==> config.mk <==
export PLATFORM = ihp-sg13g2
export DESIGN_NAME = bloco_controle_flat
export DESIGN_NICKNAME = d
export VERILOG_FILES = /design/src/rtl/bloco_controle_pkg.sv /design/src/rtl/bloco_controle_if.sv /design/src/rtl/bloco_controle.sv /design/src/flat_wrapper.sv
export SDC_FILE = /design/constraint.sdc
export NUM_CORES = 1
export LEC_CHECK = 0
export ABC_AREA = 1
export BUFFER_PORTS_ARGS = -buffer_cell sg13g2_buf_2
export CAP_MARGIN = 20
export CORE_AREA = 18 18 81 84
export DETAILED_ROUTE_END_ITERATION = 6
export DIE_AREA = 0 0 99 102
export SLEW_MARGIN = 20
export SYNTH_ARGS = -nofsm -noshare
export SYNTH_HDL_FRONTEND = slang
export SYNTH_SLANG_ARGS = --single-unit
==> constraint.sdc <==
create_clock -name clk -period 0.8 [get_ports clk]
set_clock_uncertainty 0.1 [all_clocks]
set_input_delay 0 -clock clk [delete_from_list [all_inputs] [get_ports clk]]
set_output_delay 0 -clock clk [all_outputs]
set_load 0.02 [all_outputs]
==> src/rtl/bloco_controle_pkg.sv <==
// -----------------------------------------------------------------------------
// bloco_controle_pkg
// Shared definitions for the Horner control unit and the operative block:
//   - estado_t     : FSM state encoding (3-bit; codes 7 is unused)
//   - SEL0_*       : operand mux (M0) select values
//   - SEL1_*       : ALU port b mux (M1) select values
//   - SEL2_*       : ALU port a mux (M2) select values
//   - ALU_OP_*     : ALU operation select values (H)
// Optional feature macro used by the users of this package:
//   BLOCO_CONTROLE_CONTADOR_EN (completed-run counter output).
// -----------------------------------------------------------------------------
package bloco_controle_pkg;

    typedef enum logic [2:0] {
        OCIOSO  = 3'd0,
        CARGA_X = 3'd1,
        MUL_A   = 3'd2,
        SOMA_B  = 3'd3,
        MUL_X   = 3'd4,
        SOMA_C  = 3'd5,
        FIM     = 3'd6
    } estado_t;

    // M0: operand mux
    localparam logic [1:0] SEL0_ZERO = 2'b00;
    localparam logic [1:0] SEL0_A    = 2'b01;
    localparam logic [1:0] SEL0_B    = 2'b10;
    localparam logic [1:0] SEL0_C    = 2'b11;

    // M1: ALU port b
    localparam logic [1:0] SEL1_MUX0 = 2'b00;
    localparam logic [1:0] SEL1_X    = 2'b01;
    localparam logic [1:0] SEL1_S    = 2'b10;
    localparam logic [1:0] SEL1_H    = 2'b11;

    // M2: ALU port a
    localparam logic [1:0] SEL2_X    = 2'b00;
    localparam logic [1:0] SEL2_MUX0 = 2'b01;
    localparam logic [1:0] SEL2_S    = 2'b10;
    localparam logic [1:0] SEL2_H    = 2'b11;

    // ALU operation select, shared with the ALU
    localparam logic ALU_OP_SOMA = 1'b0;
    localparam logic ALU_OP_MULT = 1'b1;

endpackage

==> src/rtl/bloco_controle_if.sv <==
// -----------------------------------------------------------------------------
// bloco_controle_if
// Bundles the controller's system handshake and datapath control signals.
//   inicio   : start request (system -> controller)
//   LX/LS/LH : load strobes for registers X, S, H
//   M0/M1/M2 : operand mux, ALU port b, ALU port a selects
//   H        : ALU operation select
//   ocupado  : busy, high outside OCIOSO
//   pronto   : one-cycle done pulse, S holds the result while high
//   estado   : debug view of the FSM state register
//   contagem : completed-run counter (only with BLOCO_CONTROLE_CONTADOR_EN)
// Modports: master = controller side, slave = system/datapath side.
// Handshake: inicio is a level request sampled only while ocupado=0; a run
// accepted at an edge cannot be cancelled or restarted by inicio, and ends
// with exactly one pronto cycle, after which inicio is sampled again.
// -----------------------------------------------------------------------------
interface bloco_controle_if;
    logic       inicio;
    logic       LX;
    logic       LS;
    logic       LH;
    logic [1:0] M0;
    logic [1:0] M1;
    logic [1:0] M2;
    logic       H;
    logic       ocupado;
    logic       pronto;
    logic [2:0] estado;
`ifdef BLOCO_CONTROLE_CONTADOR_EN
    logic [7:0] contagem;

    modport master (
        input  inicio,
        output LX, LS, LH, M0, M1, M2, H, ocupado, pronto, estado, contagem
    );
    modport slave (
        output inicio,
        input  LX, LS, LH, M0, M1, M2, H, ocupado, pronto, estado, contagem
    );
`else
    modport master (
        input  inicio,
        output LX, LS, LH, M0, M1, M2, H, ocupado, pronto, estado
    );
    modport slave (
        output inicio,
        input  LX, LS, LH, M0, M1, M2, H, ocupado, pronto, estado
    );
`endif
endinterface

==> src/rtl/bloco_controle.sv <==
// -----------------------------------------------------------------------------
// bloco_controle
// Moore FSM that sequences the operative block through a Horner evaluation
//   resultado = ((A*K)+B)*K + C   (width/truncation handled by the ALU)
// Ports:
//   clk : system clock, rising edge
//   rst : asynchronous, active-high reset (forces OCIOSO, all outputs low)
//   bus : bloco_controle_if.master (inicio in; strobes, selects, H, ocupado,
//         pronto, estado debug, optional contagem out)
// Parameters:
//   H_SOMA / H_MULT : value of H selecting ALU addition / multiplication
// Optional feature: define BLOCO_CONTROLE_CONTADOR_EN to add contagem[7:0],
// a saturating count of completed runs.
// -----------------------------------------------------------------------------
module bloco_controle
    import bloco_controle_pkg::*;
#(
    parameter logic H_SOMA = ALU_OP_SOMA,
    parameter logic H_MULT = ALU_OP_MULT
) (
    input logic              clk,
    input logic              rst,
    bloco_controle_if.master bus
);

    estado_t estado_q;
    estado_t estado_d;

    // State register
    always_ff @(posedge clk or posedge rst) begin
        if (rst) begin
            estado_q <= OCIOSO;
        end else begin
            estado_q <= estado_d;
        end
    end

    // Next state and Moore output decode
    always_comb begin
        estado_d    = OCIOSO;
        bus.LX      = 1'b0;
        bus.LS      = 1'b0;
        bus.LH      = 1'b0;
        bus.M0      = SEL0_ZERO;
        bus.M1      = SEL1_MUX0;
        bus.M2      = SEL2_X;
        bus.H       = H_SOMA;
        bus.ocupado = 1'b0;
        bus.pronto  = 1'b0;

        case (estado_q)
            OCIOSO: begin
                estado_d = bus.inicio ? CARGA_X : OCIOSO;
            end
            CARGA_X: begin
                estado_d    = MUL_A;
                bus.ocupado = 1'b1;
                bus.LX      = 1'b1;
            end
            MUL_A: begin
                // S = X * A
                estado_d    = SOMA_B;
                bus.ocupado = 1'b1;
                bus.M2      = SEL2_X;
                bus.M0      = SEL0_A;
                bus.M1      = SEL1_MUX0;
                bus.H       = H_MULT;
                bus.LS      = 1'b1;
            end
            SOMA_B: begin
                // S = S + B
                estado_d    = MUL_X;
                bus.ocupado = 1'b1;
                bus.M2      = SEL2_S;
                bus.M0      = SEL0_B;
                bus.M1      = SEL1_MUX0;
                bus.H       = H_SOMA;
                bus.LS      = 1'b1;
            end
            MUL_X: begin
                // S = S * X
                estado_d    = SOMA_C;
                bus.ocupado = 1'b1;
                bus.M2      = SEL2_S;
                bus.M1      = SEL1_X;
                bus.H       = H_MULT;
                bus.LS      = 1'b1;
            end
            SOMA_C: begin
                // S = S + C
                estado_d    = FIM;
                bus.ocupado = 1'b1;
                bus.M2      = SEL2_S;
                bus.M0      = SEL0_C;
                bus.M1      = SEL1_MUX0;
                bus.H       = H_SOMA;
                bus.LS      = 1'b1;
            end
            FIM: begin
                estado_d    = OCIOSO;
                bus.ocupado = 1'b1;
                bus.pronto  = 1'b1;
            end
            default: begin
                // Unused code: idle outputs, recover to OCIOSO
                estado_d = OCIOSO;
            end
        endcase
    end

    assign bus.estado = estado_q;

`ifdef BLOCO_CONTROLE_CONTADOR_EN
    logic [7:0] contagem_q;
    logic [7:0] contagem_d;

    // FIM always exits on the next edge, so being in FIM marks a completed run
    always_comb begin
        contagem_d = contagem_q;
        if (estado_q == FIM && contagem_q != 8'hFF) begin
            contagem_d = contagem_q + 8'd1;
        end
    end

    always_ff @(posedge clk or posedge rst) begin
        if (rst) begin
            contagem_q <= 8'd0;
        end else begin
            contagem_q <= contagem_d;
        end
    end

    assign bus.contagem = contagem_q;
`endif

endmodule

==> src/flat_wrapper.sv <==
// flat-port wrapper written by rule: the top's interface ports become plain ports
module bloco_controle_flat import bloco_controle_pkg::*;
#(
    parameter logic H_SOMA = ALU_OP_SOMA,
    parameter logic H_MULT = ALU_OP_MULT
)
  (clk, rst, bus_inicio, bus_LX, bus_LS, bus_LH, bus_M0, bus_M1, bus_M2, bus_H, bus_ocupado, bus_pronto, bus_estado);
  bloco_controle_if bus_i ();
  input logic clk;
  input logic rst;
  input wire logic [$bits(bus_i.inicio)-1:0] bus_inicio;
  output wire logic [$bits(bus_i.LX)-1:0] bus_LX;
  output wire logic [$bits(bus_i.LS)-1:0] bus_LS;
  output wire logic [$bits(bus_i.LH)-1:0] bus_LH;
  output wire logic [$bits(bus_i.M0)-1:0] bus_M0;
  output wire logic [$bits(bus_i.M1)-1:0] bus_M1;
  output wire logic [$bits(bus_i.M2)-1:0] bus_M2;
  output wire logic [$bits(bus_i.H)-1:0] bus_H;
  output wire logic [$bits(bus_i.ocupado)-1:0] bus_ocupado;
  output wire logic [$bits(bus_i.pronto)-1:0] bus_pronto;
  output wire logic [$bits(bus_i.estado)-1:0] bus_estado;
  assign bus_i.inicio = bus_inicio;
  assign bus_LX = bus_i.LX;
  assign bus_LS = bus_i.LS;
  assign bus_LH = bus_i.LH;
  assign bus_M0 = bus_i.M0;
  assign bus_M1 = bus_i.M1;
  assign bus_M2 = bus_i.M2;
  assign bus_H = bus_i.H;
  assign bus_ocupado = bus_i.ocupado;
  assign bus_pronto = bus_i.pronto;
  assign bus_estado = bus_i.estado;
  bloco_controle #(.H_SOMA(H_SOMA), .H_MULT(H_MULT)) u_core (.clk(clk), .rst(rst), .bus(bus_i));
endmodule
# Yosys cells after proc, flatten, opt, wreduce, memory -nomap -nowiden
# Cells that the tools add are included.
# Widths: inputs -> output; s select.
[word_totals] regBits=3 input_bits=3 output_inout_bits=15 wordCells=22
[op_classes] n_eq_ne=6 n_mux=10 reduce_logical=5
[op_table] op="$pmux 3 s6" count=1
[op_table] op="$eq 3x3->1 const B" count=3
[op_table] op="$mux 1" count=7
[op_table] op="$eq 3x2->1 const B" count=2
[op_table] op="$pmux 2 s3" count=1
[op_table] op="$reduce_or 6->1" count=1
[op_table] op="$reduce_or 4->1" count=1
[op_table] op="$eq 3x1->1 const B" count=1
[op_table] op="$logic_not 3->1" count=1
[op_table] op="$reduce_or 3->1" count=1
[op_table] op="$mux 2" count=1
[op_table] op="$reduce_or 2->1" count=1

# Logic depth before layout (Yosys ltp)
# Gate-level depths: netlist of run 1.
[depth] word_depth=3 ltp_mapped=4 ltp_nobuf=3

# Worst setup path before layout of run 1
# No wires, ideal clock.
[synth_path] path_kind="flip-flop to output port" start="reg u_core.estado_q[2] (netlist: u_core.bus.estado[2])" end="out bus_ocupado" arrival_ns=0.636 required_ns=0.700 slack_ns=0.064 path_stages_with_launch=3 cell_sequence="dfrbpq_1 xnor2_1 nand3_1"
[synth_via] elab_chain_len=3 elab_cells_between_ends=8 classes_between="6 x eq/ne; 1 x mux; 1 x reduce/logical"
[synth_rtl] element="from (decl)" line_no="bloco_controle.sv:26" rtl="estado_t estado_q;"
[synth_rtl] element="from (signal assigned)" line_no="bloco_controle.sv:34" rtl="estado_q <= estado_d;"
[synth_rtl] element="$eq 3x3->1, or another cell as far along" line_no="bloco_controle.sv:51" rtl="case (estado_q)"
[synth_rtl] element="$reduce_or 6->1 (no source line) (*)"
[synth_rtl] element="$mux 1 (*)" line_no="bloco_controle.sv:51"
[synth_rtl] element="to (decl)" line_no="flat_wrapper.sv:19" rtl="output wire logic [$bits(bus_i.ocupado)-1:0] bus_ocupado;"
# Mark *: on every way between the ends. The rest lies on a longest branch, timed or not.

# Worst setup path after layout of run 1
# Same ends and word-level chain as after synthesis.

==> flow_metrics.tcl, run 1 <==
set metrics [dict create \
    status "finished with violations" \
    failed_checks "negative setup slack" \
    fmax_mhz 1205 \
    die_y_um 102 \
    crit_top_cell "nand3_1" \
    fin_crit_sh_pct 103.7 \
    r2r_setup_slack_ps 40 \
    rsz0062_at_grt "yes" \
    drv_cap 0 \
    wl_um 1206 \
    dp_hpwl_um 919.4 \
    clkSlewWorstSetupHoldPaths_ps 30 \
    finalSetupViolations 3 \
    yosys_warnings 1 \
    power.leakage_uw 0.2102 \
    yosysTopAreaCell "dfrbpq_1" \
    irDropWorstVdd_mv 7.376 \
    cpMaxStageDelayCell "dfrbpq_2" \
    track_usage_pct 1.731 \
    synthFlopType "dfrbpq_1" \
    nFillCells 314 \
    dieArea_um2 10100 \
    critPathTopFamily "flip-flops" \
    cp.arrival_ps 730 \
    critPathMaxFanout 6 \
    synth_area_per_cell_um2 11.49 \
    top_usage_layer "Metal2" \
    synth_most_common_cell "inv_1" \
    core.rowCount 17 \
    nets 63 \
    syn_area_um2 379.2 \
    metal2_usage_pct 4.137 \
    ctsRootBufferMaster "buf_2" \
    cts.sinks 3 \
    ys_ff_latch 3 \
    ios 18 \
    p_total_uw 1367 \
    grt_max_degree 9 \
    numCtsBuffers 3 \
    vias 266 \
    ys_top_cells_by_count "6 x inv_1, 5 x nand2_1, 5 x nand3_1" \
    final_util_pct 15.93 \
    grt_overflow 0 \
    cts-htree-levels 1 \
    dr.pass1.iters 4 \
    initial_utilization_pct 9.457 \
    layout-drive-gt1-share_pct 42.37 \
    yosys.area.top_type_share_pct 38.76 \
    tapCellCount 0 \
    first_global_vias 282 \
    final_antenna_net_count 0 \
    holdWs_ps 14.33 \
    worst_r2r_path_depth 4 \
    reg2reg_to "u_core.bus.estado[1]$_DFF_PP0_" \
    antenna_found_initial 0 \
    ys_seq_area_share_pct 38.76 \
    clock_path_buffers 2 \
    relSlewSlack_pct 94.79 \
    hold_violations 0 \
    avgRoutedWirePerCell_um 20.44 \
    netlist-cell-type-count 11 \
    area_delta_synth_final_pct 68.42 \
    clk_latency_ps 140 \
    fin_crit_ps 829.7 \
    cts_tree "done" \
    drc 0 \
    routed_via_density 4.508 \
    required_ps 700 \
    power_density_nw_per_um2 2141 \
    tightest_slew_ps 130.6 \
    layout_setup_ws_ps -29.66 \
    synth_area_leaders "dfrbpq_1 39%, nand3_1 12%, nand2_1 9.6%" \
    port_buffers 14 \
    grt_use_metal4_pct 0 \
    worst-path-buf-inv 2 \
    drt_first_iter_violations 21 \
    cp-start-kind "flip-flop" \
    rr_startpoint "u_core.bus.estado[2]$_DFF_PP0_" \
    grt_use_metal3_pct 2.899 \
    critPathCaptureType "primary output" \
    drv_fanout 0 \
    max_stage_delay_ps 230 \
    die_w_um 99 \
    slew_viol_final 0 \
    crit_chain "buf_1, nand3_1, nand3_1, buf_2" \
    grt_pass1_wl_um 1771 \
    synthCells 33 \
    gp_congestion 0.4852 \
    largest_reg_flops 3 \
    core_um2 4010 \
    crit_type "reg -> out" \
    num_antenna_cells 0 \
    hp-class "in -> async" \
]
how the worst max path moves through the flow:
| stage | start | endpoint | slack (ps) | depth (start not counted) |
|---|---|---|---|---|
| 2_1_floorplan | u_core.bus.estado[2]$_DFF_PP0_ | bus_ocupado | 60 | 2 |
| 3_3_place_gp | u_core.bus.estado[1]$_DFF_PP0_ | bus_M0[0] | 80 | 3 |
| 3_5_place_dp | u_core.bus.estado[1]$_DFF_PP0_ | bus_M0[0] | 60 | 3 |
| 4_1_cts | u_core.bus.estado[1]$_DFF_PP0_ | bus_M0[0] | -20 | 4 |
| 5_1_grt | u_core.bus.estado[2]$_DFF_PP0_ | bus_M0[0] | -90 | 4 |
| 6_report | u_core.bus.estado[2]$_DFF_PP0_ | bus_ocupado | -30 | 4 |
cell families after synthesis:
group           after synthesis  synth area share (%)
simple gates                 13                 27.27
buf+inv                      12                 21.05
compound gates                3                 7.177
flops                         3                 38.76
xor+xnor                      1                 3.828
other cells                   1                 1.914
per-layer routing:
metal   routed length [um]  share of wire, %
Metal2                 582                48
Metal3                 610                51
Metal4                  13               1.1
Metal5                   0                 0
layout make-up:
class	count	area [um^2]	share of cell area, %
multi-input combinational	17	152.4	23.86
timing repair buffer	24	223.2	34.94
sequential	3	152.4	23.86
clock inverter	1	5.443	0.8523
tie	3	21.77	3.409
clock buffer	3	27.22	4.261
inverter	8	56.25	8.807
per-stage QoR:
step / TNS [ps] / area, um^2 / cells / setup WS (ps)
3_3_place_gp: 0 / 491.7 / 45 / 81.77
2_1_floorplan: 0 / 393.7 / 35 / 64.01
3_5_place_dp: 0 / 491.7 / 45 / 64.02
5_1_grt: -486.6 / 638.7 / 59 / -91.44
4_1_cts: -27.43 / 618.7 / 59 / -15.51
6_report: -49.58 / 638.7 / 59 / -29.66
worst reg2reg max path, stage delays in order (launching register included):
cell	delay, ps
dfrbpq_2	220
inv_4	40
nand3_1	130
buf_1	110
o21ai_1	40
timing repair:
action	CTS	global route
setup buffers	9	2
pin swaps	3	1
gates resized for setup	5	3
endpoints found under the hold margin	1	0
setup endpoints to repair	8	11
hold buffers	1	0
layout by cell type, fill, tap and decap left out, drive strengths merged:
master       netlist  routed
inv                8       9
xnor2              1       1
tielo              1       3
dlygate4sd3        0       1
buf                4      26
dfrbpq             3       3
nand2              5       5
nor2               3       3
o21ai              3       3
nand3              5       5
power by group:
group / internal (uW) / switching, uW
Clock: 76.8 / 48.8
Sequential: 318 / 78.6
Combinational: 354 / 491
Total: 748 / 619
(Power assumes the default switching activity.)
==> inputs of run 2 (changes only) <==
Clock period 0.8 ns to 0.88 ns, I/O delays scaled along.
==> run 2 against run 1 <==
The run now ends clean. Clock power decreased by 9%. Utilization decreased by 0.86 points. Critical endpoint unchanged. First-iteration DRC count is 19% higher. Combinational power fell by 16%. Die area unchanged. Cell count is 3.4% lower. Setup slack gained 75 ps. Power decreased by 14%. Largest power group unchanged. Cell area is 5.4% lower.
==> flow_metrics.tcl, run 2 (synthesis gave the netlist of run 1 again) <==
set metrics [dict create \
    worst_r2r_path_depth 5 \
    drv_fanout 0 \
    stdcell_area_um2 604.2 \
    port_buffers 14 \
    critPathMaxFanout 7 \
    final_antenna_net_count 0 \
    fin_crit_sh_pct 94.89 \
    numCtsBuffers 3 \
    relSlewSlack_pct 95.01 \
    tapCellCount 0 \
    nets 61 \
    cts.sinks 3 \
    clkSlewWorstSetupHoldPaths_ps 30 \
    power.leakage_uw 0.2132 \
    ios 18 \
    track_usage_pct 1.544 \
    drv_cap 0 \
    wl_um 1174 \
    p_int_uw 636.6 \
    fin_crit_ps 835.1 \
    crit_type "reg -> out" \
    area_delta_synth_final_pct 59.33 \
    grt_pass1_wl_um 1548 \
    cts_tree "done" \
    cp.arrival_ps 740 \
    irDropWorstVdd_mv 4.283 \
    crit_chain "buf_1, nand3_1, nand3_1, buf_2" \
    ctsRootBufferMaster "buf_2" \
    hp-class "in -> async" \
    cts-htree-levels 1 \
    required_ps 780 \
    status "finished, final reports clean" \
    grt_overflow 0 \
    max_stage_delay_ps 230 \
    setup_tns_ps 0 \
    clkPwrFrac_pct 9.7 \
    clk_latency_ps 140 \
    drc 0 \
    dp_hpwl_um 919.4 \
    routed_via_density 4.421 \
    die_w_um 99 \
    crit_top_cell "nand3_1" \
    cp-start-kind "flip-flop" \
    dieArea_um2 10100 \
    reg2reg_to "u_core.bus.estado[1]$_DFF_PP0_" \
    final_common_cell "buf_2" \
    core_um2 4010 \
    final_cell_mix "17 x buf_2, 7 x inv_1, 7 x buf_1" \
    gp_congestion 0.4852 \
    cp-endpoint "bus_ocupado" \
    layout-drive-gt1-share_pct 40.35 \
    crit_start "u_core.bus.estado[2]$_DFF_PP0_" \
    core.rowCount 17 \
    tightest_slew_ps 125.2 \
    p_comb_share_pct 59.9 \
    vias 252 \
    dr.pass1.iters 2 \
    slew_viol_final 0 \
    avgRoutedWirePerCell_um 20.60 \
    power_switching_uw 545.3 \
    dpl_cell_area_um2 491.7 \
    cpMaxStageDelayCell "dfrbpq_2" \
    largest_reg_flops 3 \
    antenna_found_initial 0 \
    rr_startpoint "u_core.bus.estado[2]$_DFF_PP0_" \
    initial_utilization_pct 9.457 \
    drt_first_iter_violations 25 \
    power_density_nw_per_um2 1956 \
    rsz0062_at_grt "yes" \
    fmax_mhz 1198 \
    r2r_setup_slack_ps 80 \
    finalSetupViolations 0 \
    num_antenna_cells 0 \
    critPathCaptureType "primary output" \
    swShare_pct 46.13 \
    seq_power_share_pct 30.3 \
    grt_max_degree 9 \
    final_util_pct 15.07 \
    first_global_vias 255 \
    hold_violations 0 \
    clock_path_buffers 2 \
    die_y_um 102 \
]
==> run 2: cell types whose count changed in the layout (fill, tap and decap cells not counted), sizes merged <==
| cell | before | now |
|---|---|---|
| buf | 26 | 24 |
==> run 2: final cells by class <==
class	instances	area, um^2
Inverter	8	54.43
Tie cell	3	21.77
Multi-Input combinational cell	17	148.8
Clock buffer	3	27.22
Sequential cell	3	152.4
Timing Repair Buffer	22	194.1
Fill cell	309	3406
Clock inverter	1	5.443
==> run 2: worst min-delay path by stage <==
stage,to,start
floorplan,u_core.bus.estado[0]$_DFF_PP0_,bus_inicio
global placement,u_core.bus.estado[0]$_DFF_PP0_,bus_inicio
detailed placement,u_core.bus.estado[0]$_DFF_PP0_,bus_inicio
CTS,u_core.bus.estado[1]$_DFF_PP0_,rst
global route,u_core.bus.estado[1]$_DFF_PP0_,rst
finish,u_core.bus.estado[1]$_DFF_PP0_,rst
==> run 2: power groups by stage <==
| stage | logic, uW | clock network, uW | registers (uW) |
|---|---|---|---|
| floorplan | 351 | 0 | 371 |
| global placement | 639 | 0 | 342 |
| detailed placement | 646 | 0 | 347 |
| CTS | 659 | 118 | 345 |
| global route | 782 | 131 | 366 |
| finish | 709 | 115 | 358 |
==> run 2: timing repair <==
action                                  CTS  global route
pin swaps                                 1             2
setup buffers                             1             6
endpoints found under the hold margin     1             0
hold buffers                              1             0
endpoints found under the setup margin    1             7
gates resized for setup                   0             5
gates cloned                              0             0
==> run 2: critical path, delay by kind of cell, from the launching register on <==
family,cells,cell delay (ps)
DFF,1,230
buffers and inverters,2,210
and+or+nand+nor,2,160
==> run 2: through the flow <==
stage / hold slack (ps) / cells / worst slack (ps) / total power, uW
3_3_place_gp: 103.8 / 45 / 161.8 / 981.4
2_1_floorplan: 30.91 / 35 / 144.0 / 722.7
5_1_grt: 15.25 / 57 / -18.44 / 1279
3_5_place_dp: 103.4 / 45 / 144.0 / 993.1
4_1_cts: 7.132 / 51 / 9.655 / 1122
6_report: 13.29 / 57 / 44.94 / 1182
==> run 2: per-layer routing <==
layer	routed length, um	up-vias	track usage [%]
Metal4	0	0	0
Metal1	-	141	-
Metal5	0	-	0
Metal2	550	111	3.291
Metal3	623	0	2.899
